$ cat config.mk
export PLATFORM = asap7
export DESIGN_NAME = pbs_ctrl
export DESIGN_NICKNAME = d
export VERILOG_FILES = /design/src/rtl/pbs_pkg.sv /design/src/rtl/pbs_wait_cnt.sv /design/src/rtl/pbs_ctrl.sv
export SDC_FILE = /design/constraint.sdc
export NUM_CORES = 1
export LEC_CHECK = 0
export BUFFER_PORTS_ARGS = -buffer_cell BUFx2_ASAP7_75t_R
export CAP_MARGIN = 30
export CORE_MARGIN = 1
export CORE_UTILIZATION = 40
export CORNER = TC
export CTS_BUF_LIST = BUFx8_ASAP7_75t_R BUFx16f_ASAP7_75t_R
export CTS_CLUSTER_DIAMETER = 20
export DETAILED_ROUTE_END_ITERATION = 12
export MAX_ROUTING_LAYER = M5
export PLACE_DENSITY = 0.7
export SYNTH_ARGS = -nofsm -noshare
export SYNTH_HDL_FRONTEND = slang
export SYNTH_HIERARCHICAL = 1
export SYNTH_MINIMUM_KEEP_SIZE = 0
export SYNTH_SLANG_ARGS = --single-unit
$ cat constraint.sdc
# times in ps, capacitances in fF
create_clock -name clk -period 640 [get_ports clk]
set_clock_uncertainty 5 [all_clocks]
set_input_delay 96 -clock clk [delete_from_list [all_inputs] [get_ports clk]]
set_output_delay 96 -clock clk [all_outputs]
set_load 1 [all_outputs]
$ cat src/rtl/pbs_pkg.sv
// Shared types and constants for the battle-sequencing controller.
// Holds the FSM state encoding and the select-line meanings seen by the datapath.
package pbs_pkg;

    typedef enum logic [3:0] {
        IDLE,
        INIT,
        WAIT_MOVE,
        P_CALC,
        P_APPLY,
        P_CHECK,
        AI_THINK,
        AI_CALC,
        AI_APPLY,
        AI_CHECK,
        DONE
    } state_t;

    localparam logic TGT_PLAYER  = 1'b0;
    localparam logic TGT_AI      = 1'b1;
    localparam logic ACTR_PLAYER = 1'b0;
    localparam logic ACTR_AI     = 1'b1;

    localparam int HP_W_DEF   = 4;
    localparam int MOVE_W_DEF = 2;

    function automatic int max2(input int a, input int b);
        return (a > b) ? a : b;
    endfunction

endpackage

$ cat src/rtl/pbs_wait_cnt.sv
// Loadable down-counter used for both the AI think delay and the HP settle delay.
// Holds at zero once it gets there; a load always wins over counting.
module pbs_wait_cnt #(
    parameter int W = 2
) (
    input  logic         clk,
    input  logic         rst,
    input  logic         load,
    input  logic [W-1:0] load_val,
    output logic         zero
);

    logic [W-1:0] count;

    always_ff @(posedge clk) begin
        if (rst) begin
            count <= '0;
        end else if (load) begin
            count <= load_val;
        end else if (count != '0) begin
            count <= count - 1'b1;
        end
    end

    assign zero = (count == '0);

endmodule

$ cat src/rtl/pbs_ctrl.sv
// Battle sequencer: takes the player's move, alternates player and AI attacks,
// watches both HP values after each apply and declares the winner.
module pbs_ctrl
    import pbs_pkg::*;
#(
    parameter int HP_W          = HP_W_DEF,
    parameter int MOVE_W        = MOVE_W_DEF,
    parameter int THINK_CYCLES  = 4,
    parameter int SETTLE_CYCLES = 2,
    parameter int MAX_TURNS     = 15,
    parameter int TURN_W        = 4
) (
    input  logic              clk,
    input  logic              rst,
    input  logic              start,
    input  logic              move_valid,
    input  logic [MOVE_W-1:0] p_move,
    output logic              move_ready,
    output logic [MOVE_W-1:0] p_move_out,
    input  logic [HP_W-1:0]   p_hp,
    input  logic [HP_W-1:0]   AI_hp,
    output logic              dp_rst,
    output logic              target,
    output logic              actr,
    output logic              calc_dmg,
    output logic              app_dmg,
    output logic [TURN_W-1:0] turn_cnt,
    output logic              game_over,
    output logic              player_won
);

    localparam int CNT_MAX = max2(THINK_CYCLES, SETTLE_CYCLES) - 1;
    localparam int CNT_W   = (CNT_MAX > 0) ? $clog2(CNT_MAX + 1) : 1;
    localparam logic [CNT_W-1:0]  SETTLE_LD = CNT_W'(SETTLE_CYCLES - 1);
    localparam logic [CNT_W-1:0]  THINK_LD  = CNT_W'(THINK_CYCLES - 1);
    localparam logic [TURN_W-1:0] TURN_LIM  = TURN_W'(MAX_TURNS);

    state_t            state_q;
    state_t            state_d;
    logic              cnt_load;
    logic [CNT_W-1:0]  cnt_val;
    logic              cnt_zero;
    logic [TURN_W-1:0] turn_nxt;

    assign turn_nxt = turn_cnt + 1'b1;

    pbs_wait_cnt #(.W(CNT_W)) u_wait_cnt (
        .clk      (clk),
        .rst      (rst),
        .load     (cnt_load),
        .load_val (cnt_val),
        .zero     (cnt_zero)
    );

    // Handshake: a move is taken on a cycle where move_valid && move_ready;
    // move_ready is high only in WAIT_MOVE, so valid elsewhere is ignored.
    always_comb begin
        state_d    = state_q;
        cnt_load   = 1'b0;
        cnt_val    = '0;
        dp_rst     = 1'b0;
        target     = TGT_PLAYER;
        actr       = ACTR_PLAYER;
        calc_dmg   = 1'b0;
        app_dmg    = 1'b0;
        move_ready = 1'b0;
        game_over  = 1'b0;
        case (state_q)
            IDLE: if (start) state_d = INIT;
            INIT: begin
                dp_rst  = 1'b1;
                state_d = WAIT_MOVE;
            end
            WAIT_MOVE: begin
                move_ready = 1'b1;
                if (move_valid) state_d = P_CALC;
            end
            P_CALC: begin
                target   = TGT_AI;
                calc_dmg = 1'b1;
                state_d  = P_APPLY;
            end
            P_APPLY: begin
                target   = TGT_AI;
                app_dmg  = 1'b1;
                cnt_load = 1'b1;
                cnt_val  = SETTLE_LD;
                state_d  = P_CHECK;
            end
            P_CHECK: begin
                target = TGT_AI;
                if (cnt_zero) begin
                    if (AI_hp == '0) begin
                        state_d = DONE;
                    end else begin
                        cnt_load = 1'b1;
                        cnt_val  = THINK_LD;
                        state_d  = AI_THINK;
                    end
                end
            end
            AI_THINK: begin
                actr = ACTR_AI;
                if (cnt_zero) state_d = AI_CALC;
            end
            AI_CALC: begin
                actr     = ACTR_AI;
                calc_dmg = 1'b1;
                state_d  = AI_APPLY;
            end
            AI_APPLY: begin
                actr     = ACTR_AI;
                app_dmg  = 1'b1;
                cnt_load = 1'b1;
                cnt_val  = SETTLE_LD;
                state_d  = AI_CHECK;
            end
            AI_CHECK: begin
                actr = ACTR_AI;
                if (cnt_zero) begin
                    if (p_hp == '0 || turn_nxt == TURN_LIM) state_d = DONE;
                    else                                     state_d = WAIT_MOVE;
                end
            end
            DONE: begin
                game_over = 1'b1;
                if (start) state_d = INIT;
            end
            default: state_d = IDLE;
        endcase
    end

    always_ff @(posedge clk) begin
        if (rst) begin
            state_q    <= IDLE;
            p_move_out <= '0;
            turn_cnt   <= '0;
            player_won <= 1'b0;
        end else begin
            state_q <= state_d;
            case (state_q)
                INIT: begin
                    turn_cnt   <= '0;
                    player_won <= 1'b0;
                end
                WAIT_MOVE: if (move_valid) p_move_out <= p_move;
                P_CHECK:   if (cnt_zero && AI_hp == '0) player_won <= 1'b1;
                AI_CHECK: begin
                    if (cnt_zero) begin
                        if (p_hp == '0) begin
                            player_won <= 1'b0;
                        end else begin
                            turn_cnt <= turn_nxt;
                            // On the turn limit a tie goes to the AI.
                            if (turn_nxt == TURN_LIM) player_won <= (p_hp > AI_hp);
                        end
                    end
                end
                default: ;
            endcase
        end
    end

endmodule

$ cat asap7_excerpts/config.mk
# From asap7/config.mk (excerpt)
# The design's config.mk overrides what is set with ?=.
export DONT_USE_CELLS          = *x1p*_ASAP7* *xp*_ASAP7*
export DONT_USE_CELLS          += SDF* ICG*
export PLACE_DENSITY ?= 0.60
export MIN_ROUTING_LAYER       ?= M2
export MIN_CLK_ROUTING_LAYER   ?= M4
export MAX_ROUTING_LAYER       ?= M7
$ cat asap7_excerpts/tech.lef
# From asap7/lef/asap7_tech_1x_201209.lef (excerpt)
LAYER M1
  TYPE ROUTING ;
  DIRECTION VERTICAL ;
  PITCH 0.036 ;
  WIDTH 0.018 ;
END M1
LAYER M2
  TYPE ROUTING ;
  DIRECTION HORIZONTAL ;
  WIDTH 0.018 ;
  PITCH 0.045 0.036 ;
END M2
LAYER M3
  TYPE ROUTING ;
  DIRECTION VERTICAL ;
  PITCH 0.036 ;
  WIDTH 0.018 ;
END M3
LAYER M4
  TYPE ROUTING ;
  DIRECTION HORIZONTAL ;
  PITCH 0.048 ;
  WIDTH 0.024 ;
END M4
LAYER M5
  TYPE ROUTING ;
  DIRECTION VERTICAL ;
  PITCH 0.048 ;
  WIDTH 0.024 ;
END M5
LAYER M6
  TYPE ROUTING ;
  DIRECTION HORIZONTAL ;
  PITCH 0.064 ;
  WIDTH 0.032 ;
END M6
LAYER M7
  TYPE ROUTING ;
  DIRECTION VERTICAL ;
  PITCH 0.064 ;
  WIDTH 0.032 ;
  TYPE ROUTING ;
  DIRECTION VERTICAL ;
END M7
# From asap7/lef/asap7sc7p5t_28_R_1x_220121a.lef (excerpt)
SITE asap7sc7p5t
  CLASS CORE ;
  SIZE 0.054 BY 0.270 ;
END asap7sc7p5t
$ cat asap7_excerpts/setRC.tcl
# From asap7/setRC.tcl (excerpt)
# kohm/um and fF/um, for estimates until the routed wires are extracted.
set_layer_rc -layer M2 -resistance 4.62311E-02 -capacitance 1.84542E-01
set_layer_rc -layer M3 -resistance 3.63251E-02 -capacitance 1.53955E-01
set_layer_rc -layer M4 -resistance 2.03083E-02 -capacitance 1.89434E-01
set_layer_rc -layer M5 -resistance 1.93005E-02 -capacitance 1.71593E-01
set_layer_rc -layer M6 -resistance 1.18619E-02 -capacitance 1.76146E-01
set_layer_rc -layer M7 -resistance 1.25311E-02 -capacitance 1.47030E-01
set_wire_rc -signal -resistance 3.23151E-02 -capacitance 1.73323E-01
set_wire_rc -clock -resistance 5.13971E-02 -capacitance 1.44549E-01
$ cat asap7_excerpts/cells.lib
/* Excerpt of the cell library that the flow read, with its values unchanged. It holds, for a
   selection of cell families, the type with the most instances after synthesis (run 1). Some cells
   of the worst setup path after synthesis (run 1) are included. Delay tables are given for some
   arcs of that path, cut to the rows and columns near its slews and loads. Where several tables fit
   an arc's edges, the slowest sets its delay; tables that set no delay on this path are left out.
   All files have the units and conditions of the first. Everything else is left out. */
/* asap7/lib/NLDM/asap7sc7p5t_AO_RVT_TT_nldm_211120.lib.gz */
library (asap7sc7p5t_AO_RVT_TT_nldm_211120) {
  delay_model : table_lookup;
  capacitive_load_unit (1,ff);
  leakage_power_unit : "1pW";
  time_unit : "1ps";
  voltage_unit : "1V";
  nom_temperature : 25;
  nom_voltage : 0.7;
  operating_conditions (PVT_0P7V_25C) {
    process : 1;
    temperature : 25;
    voltage : 0.7;
  }
  lu_table_template (delay_template_7x7_x1) {
    variable_1 : input_net_transition;
    variable_2 : total_output_net_capacitance;
  }
  cell (AO21x1_ASAP7_75t_R) {
    area : 0.08748;
    pin (Y) {
      direction : output;
      function : "(A1 * A2) + (B)";
      timing () {
        related_pin : "B";
        timing_sense : positive_unate;
        timing_type : combinational;
        when : "(!A1 * A2)";
        cell_rise (delay_template_7x7_x1) {
          index_1 ("5, 10, 20");
          index_2 ("0.72, 1.44");
          values ( \
            "13.7514, 16.8361", \
            "15.5146, 18.6053", \
            "18.483, 21.5831" \
          );
        }
      }
    }
    pin (A1) {
      direction : input;
      capacitance : 0.556025;
      rise_capacitance : 0.556025;
      fall_capacitance : 0.547479;
    }
    pin (A2) {
      direction : input;
      capacitance : 0.57002;
      rise_capacitance : 0.57002;
      fall_capacitance : 0.56961;
    }
    pin (B) {
      direction : input;
      capacitance : 0.570737;
      rise_capacitance : 0.56451;
      fall_capacitance : 0.570737;
    }
  }
}
/* asap7/lib/NLDM/asap7sc7p5t_INVBUF_RVT_TT_nldm_220122.lib.gz */
library (asap7sc7p5t_INVBUF_RVT_TT_nldm_211120) {
  lu_table_template (delay_template_7x7_x1) {
    variable_1 : input_net_transition;
    variable_2 : total_output_net_capacitance;
  }
  cell (INVx1_ASAP7_75t_R) {
    area : 0.04374;
    leakage_power () {
      value : 51.1588;
    }
    pin (Y) {
      direction : output;
      function : "!A";
      timing () {
        related_pin : "A";
        timing_sense : negative_unate;
        timing_type : combinational;
        cell_rise (delay_template_7x7_x1) {
          index_1 ("20, 40, 80, 160");
          index_2 ("2.88, 5.76");
          values ( \
            "21.1646, 32.4575", \
            "28.2361, 39.9619", \
            "38.7407, 54.3196", \
            "53.061, 74.7708" \
          );
        }
      }
    }
    pin (A) {
      direction : input;
      capacitance : 0.619928;
      rise_capacitance : 0.619928;
      fall_capacitance : 0.619647;
    }
  }
}
/* asap7/lib/NLDM/asap7sc7p5t_SEQ_RVT_TT_nldm_220123.lib */
library (asap7sc7p5t_SEQ_RVT_TT_nldm_220123) {
  lu_table_template (delay_template_7x7) {
    variable_1 : input_net_transition;
    variable_2 : total_output_net_capacitance;
  }
  cell (DFFHQNx1_ASAP7_75t_R) {
    area : 0.2916;
    leakage_power () {
      value : 229.737;
    }
    pin (QN) {
      direction : output;
      function : "IQN";
      timing () {
        related_pin : "CLK";
        timing_sense : non_unate;
        timing_type : rising_edge;
        cell_fall (delay_template_7x7) {
          index_1 ("5, 10");
          index_2 ("2.88, 5.76");
          values ( \
            "58.9449, 71.3712", \
            "60.6831, 73.1098" \
          );
        }
      }
    }
    pin (CLK) {
      direction : input;
      capacitance : 0.474736;
      rise_capacitance : 0.474467;
      fall_capacitance : 0.474736;
    }
    pin (D) {
      direction : input;
      capacitance : 0.558822;
      rise_capacitance : 0.558822;
      fall_capacitance : 0.555706;
    }
    ff (IQN,IQNN) {
      clocked_on : "CLK";
      next_state : "!D";
    }
  }
}
/* asap7/lib/NLDM/asap7sc7p5t_SIMPLE_RVT_TT_nldm_211120.lib.gz */
library (asap7sc7p5t_SIMPLE_RVT_TT_nldm_211120) {
  lu_table_template (delay_template_7x7_x1) {
    variable_1 : input_net_transition;
    variable_2 : total_output_net_capacitance;
  }
  cell (AND2x2_ASAP7_75t_R) {
    area : 0.08748;
    pin (Y) {
      direction : output;
      function : "(A * B)";
      timing () {
        related_pin : "B";
        timing_sense : positive_unate;
        timing_type : combinational;
        cell_rise (delay_template_7x7_x1) {
          index_1 ("5, 10, 20");
          index_2 ("1.44, 2.88");
          values ( \
            "19.3874, 22.9997", \
            "21.042, 24.6474", \
            "24.0901, 27.6689" \
          );
        }
      }
    }
    pin (A) {
      direction : input;
      capacitance : 0.483326;
      rise_capacitance : 0.483326;
      fall_capacitance : 0.470103;
    }
    pin (B) {
      direction : input;
      capacitance : 0.526322;
      rise_capacitance : 0.526025;
      fall_capacitance : 0.526322;
    }
  }
  cell (AND3x1_ASAP7_75t_R) {
    area : 0.08748;
    leakage_power () {
      value : 100.76;
    }
    pin (Y) {
      direction : output;
      function : "(A * B * C)";
      timing () {
        related_pin : "B";
        timing_sense : positive_unate;
        timing_type : combinational;
        cell_rise (delay_template_7x7_x1) {
          index_1 ("40, 80");
          index_2 ("0.72, 1.44, 2.88");
          values ( \
            "30.2558, 34.1009, 40.6426", \
            "36.0929, 39.9638, 46.6283" \
          );
        }
      }
    }
    pin (A) {
      direction : input;
      capacitance : 0.589755;
      rise_capacitance : 0.589102;
      fall_capacitance : 0.589755;
    }
    pin (B) {
      direction : input;
      capacitance : 0.553015;
      rise_capacitance : 0.553015;
      fall_capacitance : 0.541101;
    }
    pin (C) {
      direction : input;
      capacitance : 0.55229;
      rise_capacitance : 0.55229;
      fall_capacitance : 0.539277;
    }
  }
  cell (NAND2x1_ASAP7_75t_R) {
    area : 0.08748;
    leakage_power () {
      value : 91.2355;
    }
    pin (Y) {
      direction : output;
      function : "(!A) + (!B)";
    }
    pin (A) {
      direction : input;
      capacitance : 0.990183;
      rise_capacitance : 0.990183;
      fall_capacitance : 0.953971;
    }
    pin (B) {
      direction : input;
      capacitance : 0.990331;
      rise_capacitance : 0.988843;
      fall_capacitance : 0.990331;
    }
  }
}
# == After elaboration in Yosys (flattened, before gate mapping) ==
# Cells that the tools add are included.
# totals
ram_bits,0
output_inout_bits,14
elab_cells,77
memories,0
rom_bits,0
latch_bits,0
regBits,13
inputBits,14
# classes
n_bitwise,0
n_mul,0
order_cmp,1
reduce_logical,19
shifts,0
n_eq_ne,19
muxes,31
n_addsub,2
div_mod_pow,0
# op_table
operator,n
$pmux 4 s10,1
$mux 4,9
$eq 4x3->1 const B,4
$eq 4x4->1 const B,4
$mux 1,13
$logic_not 4->1,3
$ne 2x2->1 const B,6
$eq 4x2->1 const B,2
$mux 2,4
$pmux 4 s2,1
$reduce_bool 2->1,3
$reduce_or 2->1,3
$reduce_and 5->1,1
$add 4x1->4 const B,1
$eq 4x1->1 const B,1
$gt 4x4->1,1
$pmux 2 s2,1
$reduce_and 4->1,1
$reduce_or 4->1,1
$ne 3x3->1 const B,1
$pmux 1 s3,1
$reduce_and 3->1,1
$reduce_bool 3->1,1
$reduce_or 3->1,1
7 further kinds,7

# == Longest topological paths before layout ==
# Gate-level depths: netlist (run 1).
# depth
depth_word,6
depth_mapped,7
depth_no_buf,6

# == Modules after synthesis ==
# The synthesis (run 1) kept the hierarchy.
# modules_own_cells
module,seq_area_each_um2,cells_per_inst,area_per_inst_um2,n_inst
pbs_ctrl,3.208,122,14.041,1
pbs_wait_cnt,0.583,10,1.312,1

# == Worst setup path after synthesis (run 1) ==
# OpenSTA, ideal clock, no wires.
# synth_timing
path_kind,flip-flop to output port
startpoint,reg state_q[1]
endpoint,out target
path_slack_ps,371.8
t_arrival_ps,167.2
required_time_ps,539.0
n_path_buf,0
path_stages_with_launch,5
cell_sequence,DFFHQNx1 > INVx1 > AND3x1 > AO21x1 > AND2x2
# synth_via
elab_chain_len,3
elab_cells_between_ends,5
classes_between,3 x eq/ne; 1 x mux; 1 x reduce/logical
# synth_lines
item,line_no,source
"start, declared",pbs_ctrl.sv:38,state_t state_q;
"start signal, assigned",pbs_ctrl.sv:140,state_q <= state_d;
$eq 4x3->1 / $eq 4x2->1 (equally long branches),pbs_ctrl.sv:68,case (state_q)
$reduce_or 3->1 (no line) *,n/a,
$mux 1 *,pbs_ctrl.sv:68,
"end, declared",pbs_ctrl.sv:23,"output logic target,"
# Every way passes the cells marked *; elsewhere a longest branch is shown, timed or not.

# == Worst setup path in the final report (run 1) ==
# Ends and elaborated chain as after synthesis.

# == Use of the excerpt's cells after synthesis (run 1) ==
# synth_cell_usage
cell,n,total_area_um2
INVx1,14,0.612
DFFHQNx1,13,3.791
NAND2x1,12,1.050
AND3x1,9,0.787
AO21x1,7,0.612
AND2x2,5,0.437
types not in the excerpt (27),72,8.063
total,132,15.353

# == Worst setup path after synthesis (run 1), arc by arc ==
# OpenSTA, ideal clock, no wires.
# synth_path_start
path_kind,flip-flop to output port
launch_clock_arrival_ps,0.0
# synth_arcs
cell,arc,edge_in_out,in_slew_ps,output_load_fF,arc_delay_ps,out_arrival_ps
DFFHQNx1,CLK -> QN,rise -> fall,0.0,4.62,64.7,64.7
INVx1,A -> Y,fall -> rise,45.9,3.66,33.1,97.8
AND3x1,B -> Y,rise -> rise,41.5,1.13,32.7,130.5
AO21x1,B -> Y,rise -> rise,16.9,0.53,16.7,147.2
AND2x2,B -> Y,rise -> rise,10.0,1.00,19.9,167.2
# synth_capture
t_arrival_ps,167.2
required_time_ps,539.0
path_slack_ps,371.8

==> impl_results.md, run 1 <==
- Crit Path Class: register to primary output
- Die area: ~67 um^2
- Yosys reg bits: 13
- Fin. Hold Viols: 0
- Tightest Pin Transition: approximately 130 ps
- Slew margin rel.: about three fifths
- Rows: 22
- Area occupied by multi-input gates: 10.02 um^2
- TritonCTS buffer count: 3
- Sequential fraction of the synthesis area: 24.69%
- Int Pwr: ~94 uW
- Die W: ~8 um
- Mapped Nets: about 150
- Synth cell count leaders: INVx1 (14), DFFHQNx1 (13), NAND2x1 (12), AND3x1 (9)
- Clock share of power: 15.8%
- Remaining DRCs: 0
- Setup violations, final: 0
- Clock root cell: BUFx8
- Nets: 170
- PostCTS Resize Cnt: 0
- DP Wirelength: 244.2 um
- Dpl cells: 195
- Layout Cells excl Fill: just under 200
- Worst min-delay path category: register to register
- Worst-path clk slew: 12 ps
- Synth top area share: between 20 and 25%
- Htree depth: 1
- WP data required: 539 ps
- Register share of total power: 31.4%
- Max IR drop VDD: a little over 0.002 V
- Vias per cell: around 6.4
- CP max FO: 13
- Mapped Cells: around 130
- Cts-stage hold buffer count: 0
- Outcome: finished clean
- Post-route ant nets: 0
- Detailed Route Iter0 Violations: 15
- Netlist cell types: 33
- P&R area growth vs syn: 20.32%
- Crit path DAT: about 280 ps
- Max clock buf depth: 2
- Sink Count: 13
- Crit. End Element: primary output
- Slew Viols, Final: 0
- Leakage Power: between 15 and 20 nW
- Buf/Inv on CP: 2
- Antenna diodes: 0
- Yosys top cell by area: DFFHQNx1
- Placer Congestion: approximately 0.54
- PwrDens: around 8400 mW/mm^2
- Max-Cap Viols: 0
- # fillers: 213
- RSZ-0062 raised after global routing: false
- Ys flop type: DFFHQNx1
- Register area: roughly 3.8 um^2
- Switching share of power: roughly two fifths
- Total grt overflow: 0
- Critical Path Max Stage Delay: about 98 ps
- CP max-delay cell: DFFHQNx1
- Synth top area cells: DFFHQNx1 (25%), NAND2x1 (6.8%), AND3x1 (5.1%)
- Crit path cell chain: INVx1 > AND3x1 > AO21x1 > AND2x2 > BUFx2
- Vias in the first global route: 1226
- NetSw: just over 60 uW
- IO Count: 28
- Comb power frac: 52.8%
- Post-CTS Setup Inserts: 0
- Critical path's top delay family: flip-flops
- Area of the core: 36.57 um^2
- Fmax: 2606 MHz
- Largest net degree at the start of global routing: 17
- Share of layout cells above drive strength 1: 38.06%
- Total number of vias: 1278
- Crit path launch type: register
- Top-count cell post-synth: INVx1
- Drt wl/cell: 1.528 um
- Die H: between 8 and 9 um
- I/O Buffers: 27
- Clock Latency Late Sink: ~43 ps
- Setup TNS: 0 ps
- Tcrit/Tclk final: around three fifths
- First-pass GRT wire length: 527 um
- Drt total wl: approximately 300 um
- Synthesized area: about 15 um^2
- CTS tree: built
- Fin crit period: between 300 and 400 ps
- GRT Resource Usage Total: 7.651%
- Initial DRT Pass Iterations: 3
- Post-Syn Area per Cell: between 0.1 and 0.15 um^2
- Async S/R FF share, synth: 0%
- YS warnings: 33
- Starting Density: between 40% and 50%
## logic make-up (layout without fill, tap and decap cells)
family / count (synthesis) / after routing / share of synthesized area, %
AND/OR/NAND/NOR: 53 / 53 / 32.76
AO/OA/AOI/OAI: 37 / 37 / 29.15
buffers and inverters: 26 / 49 / 10.07
flip-flops: 13 / 13 / 24.69
XOR/XNOR: 3 / 3 / 3.324
## through the flow
stage / cell area, um^2 / util [%] / power [mW] / setup slack [ps] / hold slack, ps
2_1_floorplan: 15.35 / - / 0.1214 / 371.8 / 49.72
3_3_place_gp: 17.90 / 48.96 / 0.1307 / 308.9 / 52.82
3_5_place_dp: 17.90 / 48.96 / 0.1316 / 306.2 / 52.69
4_1_cts: 18.47 / 50.52 / 0.1562 / 258.7 / 53.22
5_1_grt: 18.47 / 50.52 / 0.1617 / 247.6 / 54.67
6_report: 18.47 / 50.52 / 0.1558 / 256.3 / 52.99
## sequential cells by signal, summed over array words and instances, names as in the netlist
| register | flops |
|---|---|
| p_move_out | 2 |
| state_q | 4 |
| player_won | 1 |
| turn_cnt | 4 |
| u_wait_cnt/count | 2 |
## placed cells by master (no fill, tap or decap), types with 2 or more instances in the layout
cell type | synthesis | routed
AOI21x1 | 5 | 5
AND4x1 | 5 | 5
AO32x1 | 2 | 2
INVx2 | 4 | 4
OR2x2 | 2 | 2
DFFHQNx1 | 13 | 13
AND3x1 | 9 | 9
OA211x2 | 6 | 6
OA21x2 | 6 | 6
AND2x2 | 5 | 5
OAI21x1 | 4 | 4
OR3x1 | 7 | 7
AO221x1 | 2 | 2
OR4x1 | 6 | 6
NAND2x1 | 12 | 12
BUFx2 | 6 | 27
AO21x1 | 7 | 7
NOR2x1 | 3 | 3
BUFx8 | 0 | 3
INVx1 | 14 | 15
## layer usage
layer / global-route usage, % / part of all wire, % / wire length [um]
M7: - / 0 / 0
M6: - / 0 / 0
M5: 3.351 / 6.9 / 21
M4: 1.351 / 7.9 / 24
M3: 11.30 / 49 / 148
M2: 12.79 / 36 / 109
## layout make-up
class	count	area share [%]
timing repair buffer	27	10.66
clock buffer	3	2.841
multi-input combinational	93	54.22
sequential	13	20.52
clock inverter	1	0.2368
inverter	18	4.578
tap	44	6.946
## worst reg2reg max path, stage by stage, from the launching register on
cell and delay, ps:
DFFHQNx1 98, INVx1 49, OR4x1 49, AO31x2 31, AO33x2 45, OA31x2 26
## power by group through the flow
stage / combinational [mW] / sequential [mW] / clock (mW)
global placement: 0.0815 / 0.0491 / 0
finish: 0.0822 / 0.0489 / 0.0247
floorplan: 0.0826 / 0.0387 / 0
global route: 0.0863 / 0.0497 / 0.0256
detailed placement: 0.0822 / 0.0494 / 0
CTS: 0.0825 / 0.0487 / 0.0250
## worst paths after layout
| path | startpoint | to | slack, ps | cells past startpoint |
|---|---|---|---|---|
| setup / recovery | state_q[1] | target | 256 | 5 |
| hold / removal | player_won | player_won | 53 | 1 |
| setup reg to reg | state_q[1] | state_q[1] | 333 | 5 |
| hold reg to reg | player_won | player_won | 53 | 1 |
No activity file was read; power rests on OpenSTA's default activity.
==> inputs of run 2 (changes only) <==
==> constraint.sdc (replaced) <==
# times in ps, capacitances in fF
create_clock -name clk -period 390 [get_ports clk]
set_clock_uncertainty 5 [all_clocks]
set_input_delay 58.5 -clock clk [delete_from_list [all_inputs] [get_ports clk]]
set_output_delay 58.5 -clock clk [all_outputs]
set_load 1 [all_outputs]
==> run 2 against run 1 <==
Effect of this change:
- combinational power increased by 73%
- die area unchanged
- cell area increased by 0.47%
- worst hold slack got worse by 22 ps
- wire length increased by 4.3%
- core utilization increased by 0.24 points
- sequential power increased by 56%
- first-iteration DRC count decreased by 6.7%
- total power increased by 65%
- register-to-register slack got worse by 250 ps
- cell count increased by 0.50%
- critical path type unchanged
- largest cell class unchanged
- highest routed layer unchanged
==> impl_results.md, run 2 (synthesis results as in run 1) <==
- Max clock buf depth: 2
- Htree depth: 1
- CP max-delay cell: DFFHQNx1
- Routed wl M3: between 150 and 200 um
- Setup violations, final: 0
- WL M4: about 23 um
- Crit path DAT: around 280 ps
- Crit path cell chain: INVx1 > AND3x1 > AO21x1 > AND2x2 > BUFx2
- Stages on worst setup path: 5
- Path depth of the worst reg2reg path: 5
- CP max FO: 13
- Largest net degree at the start of global routing: 17
- Die W: 8.195 um
- Initial DRT Pass Iterations: 3
- WP data required: between 300 and 400 ps
- GRT Resource Usage Total: 8.058%
- Slew Viols, Final: 0
- First-pass GRT wire length: 540 um
- Crit Path Class: register to primary output
- DP Wirelength: approximately 260 um
- Rows: 22
- Critical Path Max Stage Delay: between 90 and 100 ps
- Total grt overflow: 0
- Tcrit/Tclk final: between 80% and 90%
- Worst-path clk slew: ~12 ps
- IO Count: 28
- Slew margin rel.: 58.79%
- Fin crit period: 348.4 ps
- Fmax: 2871 MHz
- Crit path launch type: register
- Nets: roughly 170
- Remaining DRCs: 0
- Critical path's top delay family: flip-flops
- Vias in the first global route: 1246
- Commonest non-fill, non-tap cell in the layout: BUFx2
- TritonCTS buffer count: 3
- Placer Congestion: about 0.54
- Drt total wl: between 300 and 400 um
- PostCTS Resize Cnt: 0
- Total number of vias: 1259
- Vias per cell: 6.295
- Starting Density: about two fifths
- Antenna diodes: 0
- Buf/Inv on CP: 2
- CTS tree: built
- Worst min-delay path category: input pin to register
- Share of layout cells above drive strength 1: between 30% and 40%
- CP endpoint: target
- I/O Buffers: 27
- Most frequent cells in the layout: BUFx2 (27), INVx1 (15), DFFHQNx1 (13), NAND2x1 (12), AND3x1 (9)
- Leakage Power: approximately 16 nW
- Post-route ant nets: 0
- Max IR drop VDD: roughly 0.0032 V
- Drt wl/cell: 1.585 um
- Clock Latency Late Sink: 43 ps
- Worst reg2reg path endpoint: state_q[1]
- Tightest Pin Transition: roughly 130 ps
- PwrDens: between 10000 and 15000 mW/mm^2
- Setup TNS: 0 ps
- Max-Cap Viols: 0
- Cts-stage hold buffer count: 0
- WL M2: approximately 110 um
- Util after Layout: between 50 and 60%
- P&R area growth vs syn: 20.89%
- RSZ-0062 raised after global routing: false
- Die H: 8.195 um
- FF-to-FF Start: state_q[1]
- Detailed Route Iter0 Violations: 14
- Post-CTS Setup Inserts: 0
- Area of the core: roughly 37 um^2
- CP Launch Point: state_q[1]
- Die area: 67.16 um^2
- Sink Count: 13
- Clock root cell: BUFx8
- Worst reg2reg setup slack: 85 ps
- Top Registers: state_q (4), turn_cnt (4)
- # fillers: 228
- Fin. Hold Viols: 0
- Total Power: approximately 260 uW
- Outcome: finished clean
- Crit. End Element: primary output
[run 2: cell types whose count changed in the layout (fill, tap and decap cells not counted)]
cell   change
BUFx3      +1
[run 2: per-stage QoR]
stage | hold WS, ps | std cells | setup slack (ps) | area [um^2]
finish | 30.96 | 200 | 41.65 | 18.56
global route | 30.42 | 200 | 29.39 | 18.56
CTS | 30.29 | 200 | 41.78 | 18.56
detailed placement | 52.50 | 196 | 86.49 | 17.99
global placement | 52.61 | 196 | 93.65 | 17.99
floorplan | 48.21 | 132 | 137.9 | 15.35
[run 2: per-layer routing]
layer  part of all wire (%)  up-vias  GRT usage, %
M7                        0        -             -
M6                        0        0             -
M5                      6.3        0         3.415
M4                      7.3       22         1.597
M3                       50       72         12.63
M2                       36      646         12.56
M1                        -      519             -
[run 2: worst min-delay path by stage]
stage                    start             endpoint  slack [ps]  cells past startpoint
floorplan                  rst  u_wait_cnt/count[0]          48                      1
global placement    player_won           player_won          53                      1
finish                     rst  u_wait_cnt/count[0]          31                      2
CTS                        rst  u_wait_cnt/count[1]          30                      2
global route               rst  u_wait_cnt/count[0]          30                      2
detailed placement  player_won           player_won          53                      1
[run 2: area by class of cell]
| cell class | count | area [um^2] | share of cell area [%] |
|---|---|---|---|
| clock inverters | 1 | 0.04374 | 0.2357 |
| well taps | 44 | 1.283 | 6.913 |
| repair buffers | 28 | 2.056 | 11.08 |
| inverters | 18 | 0.8456 | 4.556 |
| clock buffers | 3 | 0.5249 | 2.828 |
| multi-input cells | 93 | 10.02 | 53.97 |
| flip-flops and latches | 13 | 3.791 | 20.42 |
[run 2: power by group]
group	internal [mW]	switching, mW	total [mW]
combinational	0.0732	0.0685	0.142
clock	0.0265	0.0136	0.0401
sequential	0.0558	0.0203	0.0761
[run 2: worst register-to-register path, stage delays in order (launching register included)]
cell and delay [ps]:
DFFHQNx1 99, INVx1 49, OR4x1 49, AO31x2 30, AO33x2 45, OA31x2 25
